## src/rtl/bundle_issue_ctrl_pkg.sv

```systemverilog
// Shared constants and types for the bundle issue controller.
// Slot/source indices, FSM encoding and tag helpers.
package bundle_issue_ctrl_pkg;

  localparam int TAG_W    = 5;
  localparam int NUM_SLOT = 4;
  localparam int NUM_SRC  = 9;
  localparam int NUM_REG  = 32;

  localparam int SLOT_A0 = 0;
  localparam int SLOT_A1 = 1;
  localparam int SLOT_M  = 2;
  localparam int SLOT_LS = 3;

  localparam int SRC_A0_R0 = 0;
  localparam int SRC_A0_R1 = 1;
  localparam int SRC_A1_R0 = 2;
  localparam int SRC_A1_R1 = 3;
  localparam int SRC_M_R0  = 4;
  localparam int SRC_M_R1  = 5;
  localparam int SRC_LS_R0 = 6;
  localparam int SRC_LS_R1 = 7;
  localparam int SRC_LS_R2 = 8;

  localparam logic [TAG_W-1:0] ZERO_TAG = 5'd0;
  localparam logic [4:0]       OP_JUMP  = 5'b01001;

  typedef enum logic [1:0] {
    ST_RUN   = 2'd0,
    ST_STALL = 2'd1,
    ST_FLUSH = 2'd2
  } state_t;

endpackage

```

## src/rtl/issue_scoreboard.sv

```systemverilog
// Per-register pending-result counters and the 9-way
// source hazard lookup for the issue controller.
module issue_scoreboard
  import bundle_issue_ctrl_pkg::*;
#(
  parameter int LOAD_LAT = 1,
  parameter int MUL_LAT  = 2,
  parameter int CNT_W    = 2
) (
  input  logic        clk,
  input  logic        rst,
  input  logic [44:0] src_tags,
  input  logic [8:0]  src_used,
  input  logic        issue,
  input  logic [19:0] rd_tags,
  input  logic [3:0]  rd_wr,
  input  logic        ls_load,
  input  logic        m_multi,
  output logic        hazard
);

  localparam int CNT_MAX = (2 ** CNT_W) - 1;

  if (LOAD_LAT > CNT_MAX || (MUL_LAT - 1) > CNT_MAX) begin : g_bad_cnt_w
    $error("issue_scoreboard: CNT_W too narrow for LOAD_LAT/MUL_LAT");
  end

  localparam logic [CNT_W-1:0] LD_V  = CNT_W'(LOAD_LAT);
  localparam logic [CNT_W-1:0] MUL_V = CNT_W'(MUL_LAT - 1);

  logic [CNT_W-1:0] cnt     [NUM_REG];
  logic [CNT_W-1:0] set_val [NUM_REG];
  logic [CNT_W-1:0] slot_val[NUM_SLOT];
  logic [NUM_REG-1:0] set_en;

  // Hazard: any read, nonzero source whose result is still pending
  always_comb begin
    hazard = 1'b0;
    for (int i = 0; i < NUM_SRC; i++) begin
      if (src_used[i] &&
          src_tags[i*TAG_W +: TAG_W] != ZERO_TAG &&
          cnt[src_tags[i*TAG_W +: TAG_W]] != '0)
        hazard = 1'b1;
    end
  end

  // Wait count each slot loads into its destination on issue
  always_comb begin
    slot_val[SLOT_A0] = '0;
    slot_val[SLOT_A1] = '0;
    slot_val[SLOT_M]  = m_multi ? MUL_V : '0;
    slot_val[SLOT_LS] = ls_load ? LD_V : '0;
  end

  // Destination set requests; later slots override earlier ones
  always_comb begin
    set_en = '0;
    for (int r = 0; r < NUM_REG; r++)
      set_val[r] = '0;
    if (issue) begin
      for (int s = 0; s < NUM_SLOT; s++) begin
        if (rd_wr[s] && rd_tags[s*TAG_W +: TAG_W] != ZERO_TAG) begin
          set_en[rd_tags[s*TAG_W +: TAG_W]]  = 1'b1;
          set_val[rd_tags[s*TAG_W +: TAG_W]] = slot_val[s];
        end
      end
    end
  end

  // Counters: set wins over saturating decrement
  always_ff @(posedge clk or posedge rst) begin
    if (rst) begin
      for (int r = 0; r < NUM_REG; r++)
        cnt[r] <= '0;
    end else begin
      for (int r = 0; r < NUM_REG; r++) begin
        if (set_en[r])
          cnt[r] <= set_val[r];
        else if (cnt[r] != '0)
          cnt[r] <= cnt[r] - CNT_W'(1);
      end
    end
  end

endmodule

```

## src/rtl/bundle_issue_ctrl.sv

```systemverilog
// Issue/hazard controller for the 4-slot bundle between
// decode and execute: stall, bubble, and jump flush.
module bundle_issue_ctrl
  import bundle_issue_ctrl_pkg::*;
#(
  parameter int LOAD_LAT  = 1,
  parameter int MUL_LAT   = 2,
  parameter int FLUSH_CYC = 2,
  parameter int CNT_W     = 2
) (
  input  logic        clk,
  input  logic        rst,
  input  logic        bnd_valid,
  input  logic [44:0] src_tags,
  input  logic [8:0]  src_used,
  input  logic [19:0] rd_tags,
  input  logic [3:0]  rd_wr,
  input  logic        ls_load,
  input  logic        m_multi,
  input  logic        predRW,
  output logic        issue,
  output logic        stall,
  output logic        bubble,
  output logic        flush,
  output logic        err_waw,
  output logic [1:0]  state_o
);

  localparam int FCW = (FLUSH_CYC > 1) ? $clog2(FLUSH_CYC) : 1;

  state_t         state, state_nxt;
  logic [FCW-1:0] fcnt, fcnt_nxt;
  logic           hazard;
  logic           waw;

  issue_scoreboard #(
    .LOAD_LAT (LOAD_LAT),
    .MUL_LAT  (MUL_LAT),
    .CNT_W    (CNT_W)
  ) u_sb (
    .clk      (clk),
    .rst      (rst),
    .src_tags (src_tags),
    .src_used (src_used),
    .issue    (issue),
    .rd_tags  (rd_tags),
    .rd_wr    (rd_wr),
    .ls_load  (ls_load),
    .m_multi  (m_multi),
    .hazard   (hazard)
  );

  // State and flush-window counter registers
  always_ff @(posedge clk or posedge rst) begin
    if (rst) begin
      state <= ST_RUN;
      fcnt  <= '0;
    end else begin
      state <= state_nxt;
      fcnt  <= fcnt_nxt;
    end
  end

  // Next state: taken jump beats hazard; flush window counts down
  always_comb begin
    state_nxt = state;
    fcnt_nxt  = fcnt;
    unique case (state)
      ST_RUN, ST_STALL: begin
        if (issue && predRW) begin
          state_nxt = ST_FLUSH;
          fcnt_nxt  = FCW'(FLUSH_CYC - 1);
        end else if (bnd_valid && hazard) begin
          state_nxt = ST_STALL;
        end else begin
          state_nxt = ST_RUN;
        end
      end
      ST_FLUSH: begin
        if (fcnt == '0)
          state_nxt = ST_RUN;
        else
          fcnt_nxt = fcnt - FCW'(1);
      end
      default: state_nxt = ST_RUN;
    endcase
  end

  // Output decode; everything held low while reset is asserted
  always_comb begin
    issue  = 1'b0;
    stall  = 1'b0;
    bubble = 1'b0;
    flush  = 1'b0;
    if (!rst) begin
      unique case (state)
        ST_RUN, ST_STALL: begin
          issue  = bnd_valid & ~hazard;
          stall  = bnd_valid & hazard;
          bubble = bnd_valid & hazard;
        end
        ST_FLUSH: begin
          bubble = 1'b1;
          flush  = 1'b1;
        end
        default: ;
      endcase
    end
  end

  // Two writing slots aiming at the same nonzero register
  always_comb begin
    waw = 1'b0;
    for (int a = 0; a < NUM_SLOT - 1; a++) begin
      for (int b = a + 1; b < NUM_SLOT; b++) begin
        if (rd_wr[a] && rd_wr[b] &&
            rd_tags[a*TAG_W +: TAG_W] != ZERO_TAG &&
            rd_tags[a*TAG_W +: TAG_W] == rd_tags[b*TAG_W +: TAG_W])
          waw = 1'b1;
      end
    end
  end

  assign err_waw = issue & waw;
  assign state_o = state;

endmodule
```

## config.mk

```make
export PLATFORM = ihp-sg13g2
export DESIGN_NAME = bundle_issue_ctrl
export DESIGN_NICKNAME = d
export VERILOG_FILES = /design/src/rtl/bundle_issue_ctrl_pkg.sv /design/src/rtl/issue_scoreboard.sv /design/src/rtl/bundle_issue_ctrl.sv
export SDC_FILE = /design/constraint.sdc
export NUM_CORES = 1
export LEC_CHECK = 0
export BUFFER_PORTS_ARGS = -buffer_cell sg13g2_buf_4
export CORE_ASPECT_RATIO = 1.75
export CORE_MARGIN = 24
export CORE_UTILIZATION = 60
export CTS_CLUSTER_DIAMETER = 30
export CTS_CLUSTER_SIZE = 6
export DETAILED_ROUTE_END_ITERATION = 12
export PLACE_DENSITY = 0.78
export SYNTH_ARGS = -nofsm -noshare
export SYNTH_HDL_FRONTEND = slang
export SYNTH_HIERARCHICAL = 1
export SYNTH_SLANG_ARGS = --single-unit
export TNS_END_PERCENT = 100
```

## constraint.sdc

```tcl
create_clock -name clk -period 3.03 [get_ports clk]
set_input_delay 0.303 -clock clk [delete_from_list [all_inputs] [get_ports clk]]
set_output_delay 0.303 -clock clk [all_outputs]
set_load 0.01 [all_outputs]
```

==> results.md, run 1 <==
* Synth Warn # at 4
* Fillers at ~1100
* Status: finished, violations left
* DRT Wirelength at 36.31 mm
* Standard-cell rows at 52
* Register area at 3282 sq um
* Max Slew Vio Count at 0
* H-tree Lvls at 4
* FF+latch count, synth at 67
* CTS resizes at 0
* Placed cell count at ~1100
* Reg2reg path depth at 15
* Syn_area_per_cell at around 14 sq um
* # setup viols final at 0
* Total grt overflow at 0
* Worst Setup End Kind: output port
* CTS Buf Count at 17
* Vias post-DR at approximately 8200
* CP bufs+invs at 3
* Hold Startpoint: predRW
* Postcts setup bufs at 0
* # nets final at between 1000 and 1500
* Drt first pass iters at 5
* R2R Setup Slk at around 0.47 ns
* Max incr delay on CP at roughly 0.23 ns
* Reg2reg end: u_sb/cnt[28]$_DFFE_PP0P_
* Initial DRC Count at about 1000
* Final GP Congestion at roughly 0.63
* Die Footprint at 40150 sq um
* Synth area leaders: dfrbpq_1, mux4_1, o21ai_1
* F_max at approximately 0.35 GHz
* WS Path Type: reg2out
* First-pass GRT wire length at ~54 mm
* Largest net degree at the start of global routing at 17
* Least-Margin Pin Slew at 0.4895 ns
* Pwr dens at ~180 nW/um^2
* TNS Setup at 0 ns
* Setup Slack @ Placement at between 0.3 and 0.4 ns
* Final worst slack at roughly 0.17 ns
* TritonCTS Sinks at between 60 and 70
* Max-fanout violation count at 1
* Skew-Pair Late Insertion Delay at about 0.29 ns
* Hold bufs inserted after CTS at 0
* CTS clk-pin slew, worst paths at around 0.03 ns
* Final Non-Filler Cells at approximately 1100
* Synth Flop Type: dfrbpq_1
* Die outline height at 247.7 microns
* Netlist cell types at 40
* WHS Endpoint: state_o[1]$_DFFE_PP0P_
* Clock tree from TritonCTS: done
* Max cap viols at 0
* Clock Root Buffer: buf_8
* Final instance area at approximately 16000 sq um
* Placed wire-length estimate at between 30 and 40 mm
* Fraction of layout cells with a size suffix above 1 at between 10% and 20%
* Failing checks: max-fanout violations
* Startpoint types: register
* Syn_nets at ~1000
* Hold Fails Final Rpt at 0
* Well Taps at 0
* Slew margin rel. at between 80% and 90%
* Vias in the first global route at between 7000 and 8000
* Slowest CP cell: or4_1
* Total track usage at between 10% and 20%
* Clock skew at between 0.008 and 0.009 ns
* # IOs at 91
* Worst IR Drop VDD at ~0.0042 V
* Initial antenna violation count at 0
* Hold Crit Depth at 3
* DRC at 0
* Area occupied by multi-input gates at slightly above 9000 sq um
* Fin crit share at between 90 and 100%
* Most common cell after layout, fill and taps aside: nor2_1
* Crit-path cells: nor2_2 -> buf_1 -> mux2_1 -> a221oi_1 -> a21oi_1 -> a221oi_1 -> or4_1 -> or4_1 -> nor4_2 -> buf_2 -> nand3_1 -> nor4_2 -> or3_1 -> buf_4
* Antenna cells at 0
* Crit path time final at 2.857 ns
* Post-route antenna net violation count at 0
* Mapped Area at between 10000 and 15000 sq um
* Core Region at ~22000 sq um
* Worst endpoint required time at roughly 2.7 ns
* Top Family by Delay on Critical Path: simple AND/OR/NAND/NOR gates
* Min-delay worst type: in2reg
* Die Wd at roughly 160 microns
* Sequential area share after synthesis at between 20 and 25%
* WL/cell at roughly 34 microns
* R2r startpoint: u_sb/cnt[30]$_DFFE_PP0P_
* WP data arrival at around 2.6 ns
* Drt via density at 7.630
* Area share of the largest cell type after synthesis at roughly a quarter
* Largest area contributor in the netlist: dfrbpq_1
* Leakage power at slightly above 500 nW
* Most frequent cells in the layout: nor2_1, o21ai_1, buf_4, buf_1, dfrbpq_1
* Bufs on Longest Clock Path at 2
* Cell count after synthesis at 959
* Top fanout value on the critical path at 5
* Port bufs at 90
* Placed Instance Area at roughly 15000 sq um
* Area delta synth->final at 14.00%
* Effective utilization at floorplan at between 60% and 70%
[report_power, final]
part	switching, mW	internal, mW
registers	0.00372	1.21
logic	0.208	0.210
clock network	0.321	0.801
[area by class of cell]
type	count	share of cell area, %
clock inverters	13	0.4540
repair buffers	170	12.15
multi-input cells	767	59.72
flip-flops and latches	67	21.06
clock buffers	17	4.808
inverters	47	1.804
[state kept, by name (all words and copies together) (netlist names)]
name / count
u_sb/cnt: 64
state_o: 2
fcnt: 1
[worst max path at each step]
stage	start	endpoint	slack (ns)	cells after the start
final	u_sb/cnt[30]$_DFFE_PP0P_	err_waw	0.17	14
after global routing	u_sb/cnt[30]$_DFFE_PP0P_	err_waw	-0.02	14
after CTS	u_sb/cnt[0]$_DFFE_PP0P_	issue	0.15	11
after detailed placement	src_tags[40]	u_sb/cnt[44]$_DFFE_PP0P_	0.38	15
after global placement	src_tags[40]	u_sb/cnt[28]$_DFFE_PP0P_	0.44	15
after floorplan	src_tags[7]	u_sb/cnt[58]$_DFFE_PP0P_	0.70	13
[routing by layer]
| layer | vias up | global-route usage (%) | wire [microns] |
|---|---|---|---|
| Metal1 | 3806 | - | - |
| Metal2 | 3778 | 32.14 | 17000 |
| Metal5 | - | 0 | 5 |
| Metal3 | 660 | 15.03 | 13330 |
| Metal4 | 4 | 3.227 | 5974 |
[cells by family (layout without fill, tap and decap cells)]
group / Yosys count / in the layout / share of synthesized area [%]
simple gates: 486 / 486 / 33.41
compound gates: 169 / 169 / 12.26
buf+inv: 125 / 247 / 7.910
mux: 83 / 83 / 19.34
flops: 67 / 67 / 24.01
xor+xnor: 29 / 29 / 3.079
[stage by stage]
step / power, mW / hold slack, ns / utilization, %
floorplan: 1.506 / 0.2378 / -
global placement: 1.631 / 0.2479 / 65.99
detailed placement: 1.635 / 0.2655 / 65.99
CTS: 2.760 / 0.2169 / 69.66
global route: 2.832 / 0.2219 / 69.70
finish: 2.754 / 0.2315 / 69.70
[cells in the mapped netlist (3+ instances only)]
master,number
buf_1,46
nor4_2,7
mux2_1,26
nand3_1,34
a21o_1,10
inv_2,4
nand2_1,55
a22oi_1,26
buf_16,3
nor2_2,30
buf_2,20
and3_1,20
nor3_1,43
buf_4,7
and2_1,25
nand3b_1,19
inv_1,41
nor2_1,112
nand2_2,4
dfrbpq_1,67
o21ai_1,92
a221oi_1,11
xnor2_1,8
or4_1,9
nor4_1,33
mux4_1,57
nor2b_1,31
xor2_1,21
or2_1,12
nand2b_1,30
a21oi_1,30
nand4_1,16
[tightest hold or removal path, stage by stage]
cell and delay (ns):
buf_4 0.06, nand2_1 0.07, o21ai_1 0.05
Power figures use the tool's default switching activity.
==> run 2: changes to the inputs <==
--- a/config.mk
+++ b/config.mk
@@ -5,14 +5,15 @@
 export SDC_FILE = /design/constraint.sdc
 export NUM_CORES = 1
 export LEC_CHECK = 0
-export BUFFER_PORTS_ARGS = -buffer_cell sg13g2_buf_4
+export ABC_CLOCK_PERIOD_IN_PS = 3030
 export CORE_ASPECT_RATIO = 1.75
 export CORE_MARGIN = 24
 export CORE_UTILIZATION = 60
 export CTS_CLUSTER_DIAMETER = 30
 export CTS_CLUSTER_SIZE = 6
 export DETAILED_ROUTE_END_ITERATION = 12
-export PLACE_DENSITY = 0.78
+export DONT_BUFFER_PORTS = 1
+export PLACE_DENSITY = 0.73
 export SYNTH_ARGS = -nofsm -noshare
 export SYNTH_HDL_FRONTEND = slang
 export SYNTH_HIERARCHICAL = 1
==> results.md, run 2 (synthesis gave the netlist of run 1 again) <==
* Reg2reg end: u_sb/cnt[48]$_DFFE_PP0P_
* DRC at 0 (unchanged)
* Standard-cell rows at 52 (unchanged)
* Worst Setup End Kind: output port
* Area delta synth->final at 2.349%
* Worst IR Drop VDD at 0.002832 V (-33%)
* Core Region at 22360 sq um (unchanged)
* CTS clk-pin slew, worst paths at 0.03 ns (about the same)
* Startpoint types: register
* Hold bufs inserted after CTS at 0 (unchanged)
* Top fanout value on the critical path at 8 (+3)
* Number of flip-flops in the largest register at 64 (unchanged)
* Flop pwr share at 46.7% (+2.6 points)
* R2R Setup Slk at 0.41 ns (-0.06 ns)
* Vias in the first global route at 7322 (-4.0%)
* Antenna cells at 0 (unchanged)
* Unrepaired setup endpoints after global routing: no
* Port bufs at 0 (-100%)
* TNS Setup at 0 ns (unchanged)
* Placed wire-length estimate at 29.67 mm (-1.5%)
* Clock Power Share at 43.3% (+2.5 points)
* R2r startpoint: u_sb/cnt[26]$_DFFE_PP0P_
* Most frequent cells in the layout: nor2_1, o21ai_1, dfrbpq_1, mux4_1, nand2_1
* WHS Endpoint: state_o[1]$_DFFE_PP0P_
* Final GP Congestion at 0.5771 (-8.7%)
* Setup Slack @ Placement at 0.3252 ns (-0.05551 ns)
* Die outline height at 247.7 microns (unchanged)
* F_max at 0.3550 GHz (+1.5%)
* Hold Crit Depth at 2 (-1)
* Fin crit share at 92.96% (-1.4 points)
* Vias post-DR at 8133 (-1.4%)
* Initial DRC Count at 1027 (+4.4%)
* Die Wd at 162.1 microns (unchanged)
* First-pass GRT wire length at 54.96 mm (+1.8%)
* Initial antenna violation count at 0 (unchanged)
* P_sw at 0.4425 mW (-17%)
* Worst endpoint required time at 2.73 ns (about the same)
* Max Slew Vio Count at 0 (unchanged)
* Total grt overflow at 0 (unchanged)
* Fraction of layout cells with a size suffix above 1 at 7.248% (-7.6 points)
* Total track usage at 12.15% (+0.12 points)
* Comb power frac at 9.9% (-5.3 points)
* Pwr dens at 185.7 nW/um^2 (+5.1%)
* # nets final at 1025 (-11%)
* Internal power at 2.155 mW (-3.0%)
* Min-delay worst type: in2reg
* Crit path time final at 2.817 ns (-0.04094 ns)
* WS Path Type: reg2out
* DRT Wirelength at 36.65 mm (+0.94%)
* Failing checks: max-fanout violations
* Clock Root Buffer: buf_8
* Max-fanout violation count at 1 (unchanged)
* Skew-Pair Late Insertion Delay at 0.29 ns (about the same)
* Bufs on Longest Clock Path at 2 (unchanged)
* Drt via density at 8.543 (+12%)
* # IOs at 91 (unchanged)
* Die Footprint at 40150 sq um (unchanged)
* WL/cell at 38.50 microns (+15%)
* Reg2reg path depth at 17 (+2)
* Clock skew at 0.007570 ns (-0.0004896 ns)
* CTS Buf Count at 17 (unchanged)
* # setup viols final at 0 (unchanged)
* H-tree Lvls at 4 (unchanged)
* Clock tree from TritonCTS: done
* Final worst slack at 0.2135 ns (+0.04094 ns)
* WP data arrival at 2.51 ns (-0.04 ns)
* Status: finished, violations left
* Effective utilization at floorplan at 61.14% (unchanged)
* Switching Share at 17.03% (-2.3 points)
* TritonCTS Sinks at 67 (unchanged)
* Max cap viols at 0 (unchanged)
* Hold Startpoint: predRW
* Largest net degree at the start of global routing at 32 (+15)
* Biggest register: u_sb/cnt
* Slew margin rel. at 82.01% (+1.5 points)
* Most common cell after layout, fill and taps aside: nor2_1
* Post-route antenna net violation count at 0 (unchanged)
* Hold Fails Final Rpt at 0 (unchanged)
* Drt first pass iters at 5 (unchanged)
* Leakage power at 594.7 nW (+17%)
* Least-Margin Pin Slew at 0.4510 ns (-0.03842 ns)
* Well Taps at 0 (unchanged)
[run 2: what timing repair did]
item	4_1_cts	5_1_grt
pin swaps	1	1
setup endpoints to repair	1	1
gates cloned	0	0
setup buffers	0	3
resized for setup	0	0
[run 2: cell type report]
class | count | area, sq um
fillers | 1169 | 8368
inverters | 47 | 281.2
flip-flops and latches | 67 | 3282
clock inverters | 13 | 70.76
clock buffers | 17 | 749.3
multi-input cells | 767 | 9308
repair buffers | 41 | 301.2
[run 2: worst max-delay path by stage]
stage                                          end                startpoint  cells past startpoint  slack [ns]
final                                      err_waw  u_sb/cnt[26]$_DFFE_PP0P_                     13        0.21
after global routing                       err_waw  u_sb/cnt[18]$_DFFE_PP0P_                     12        0.04
after CTS                                  err_waw  u_sb/cnt[26]$_DFFE_PP0P_                     12        0.03
after detailed placement                   err_waw  u_sb/cnt[26]$_DFFE_PP0P_                     12        0.33
after global placement    u_sb/cnt[56]$_DFFE_PP0P_  u_sb/cnt[26]$_DFFE_PP0P_                     14        0.39
after floorplan           u_sb/cnt[58]$_DFFE_PP0P_               src_tags[7]                     13        0.70
[run 2: per-layer routing]
layer   GRT usage, %  wire [microns]  vias to the layer above
Metal1             -               -                     3543
Metal2         32.76           16660                     3841
Metal3         15.44           13730                      735
Metal4         2.613            6189                       14
Metal5             0              72                        -
[run 2: power by group through the flow]
stage / Sequential, mW / Clock [mW] / Combinational [mW]
after detailed placement: 1.23 / 0 / 0.253
final: 1.21 / 1.13 / 0.258
after global routing: 1.22 / 1.17 / 0.277
after global placement: 1.22 / 0 / 0.249
after CTS: 1.21 / 1.14 / 0.254
after floorplan: 1.23 / 0 / 0.281
[run 2: critical path, stage by stage, from the launching register on]
cell      delay, ns
dfrbpq_1       0.19
nor2_2         0.08
buf_1          0.23
mux4_1         0.23
nor4_1         0.05
or4_1          0.23
nor4_2         0.11
nand4_1        0.14
or4_1          0.23
nor4_2         0.12
buf_2          0.13
nand3_1        0.13
nor4_2         0.18
or3_1          0.17
[run 2: metrics by stage]
step / power (mW) / hold WS (ns) / instance area (sq um) / util, % / instances
floorplan: 1.506 / 0.2378 / 13670 / - / 959
global placement: 1.474 / 0.2469 / 13150 / 58.80 / 919
CTS: 2.607 / 0.1136 / 13970 / 62.47 / 949
finish: 2.598 / 0.1353 / 13990 / 62.58 / 952
detailed placement: 1.478 / 0.2617 / 13150 / 58.80 / 919
global route: 2.666 / 0.1187 / 13990 / 62.58 / 952
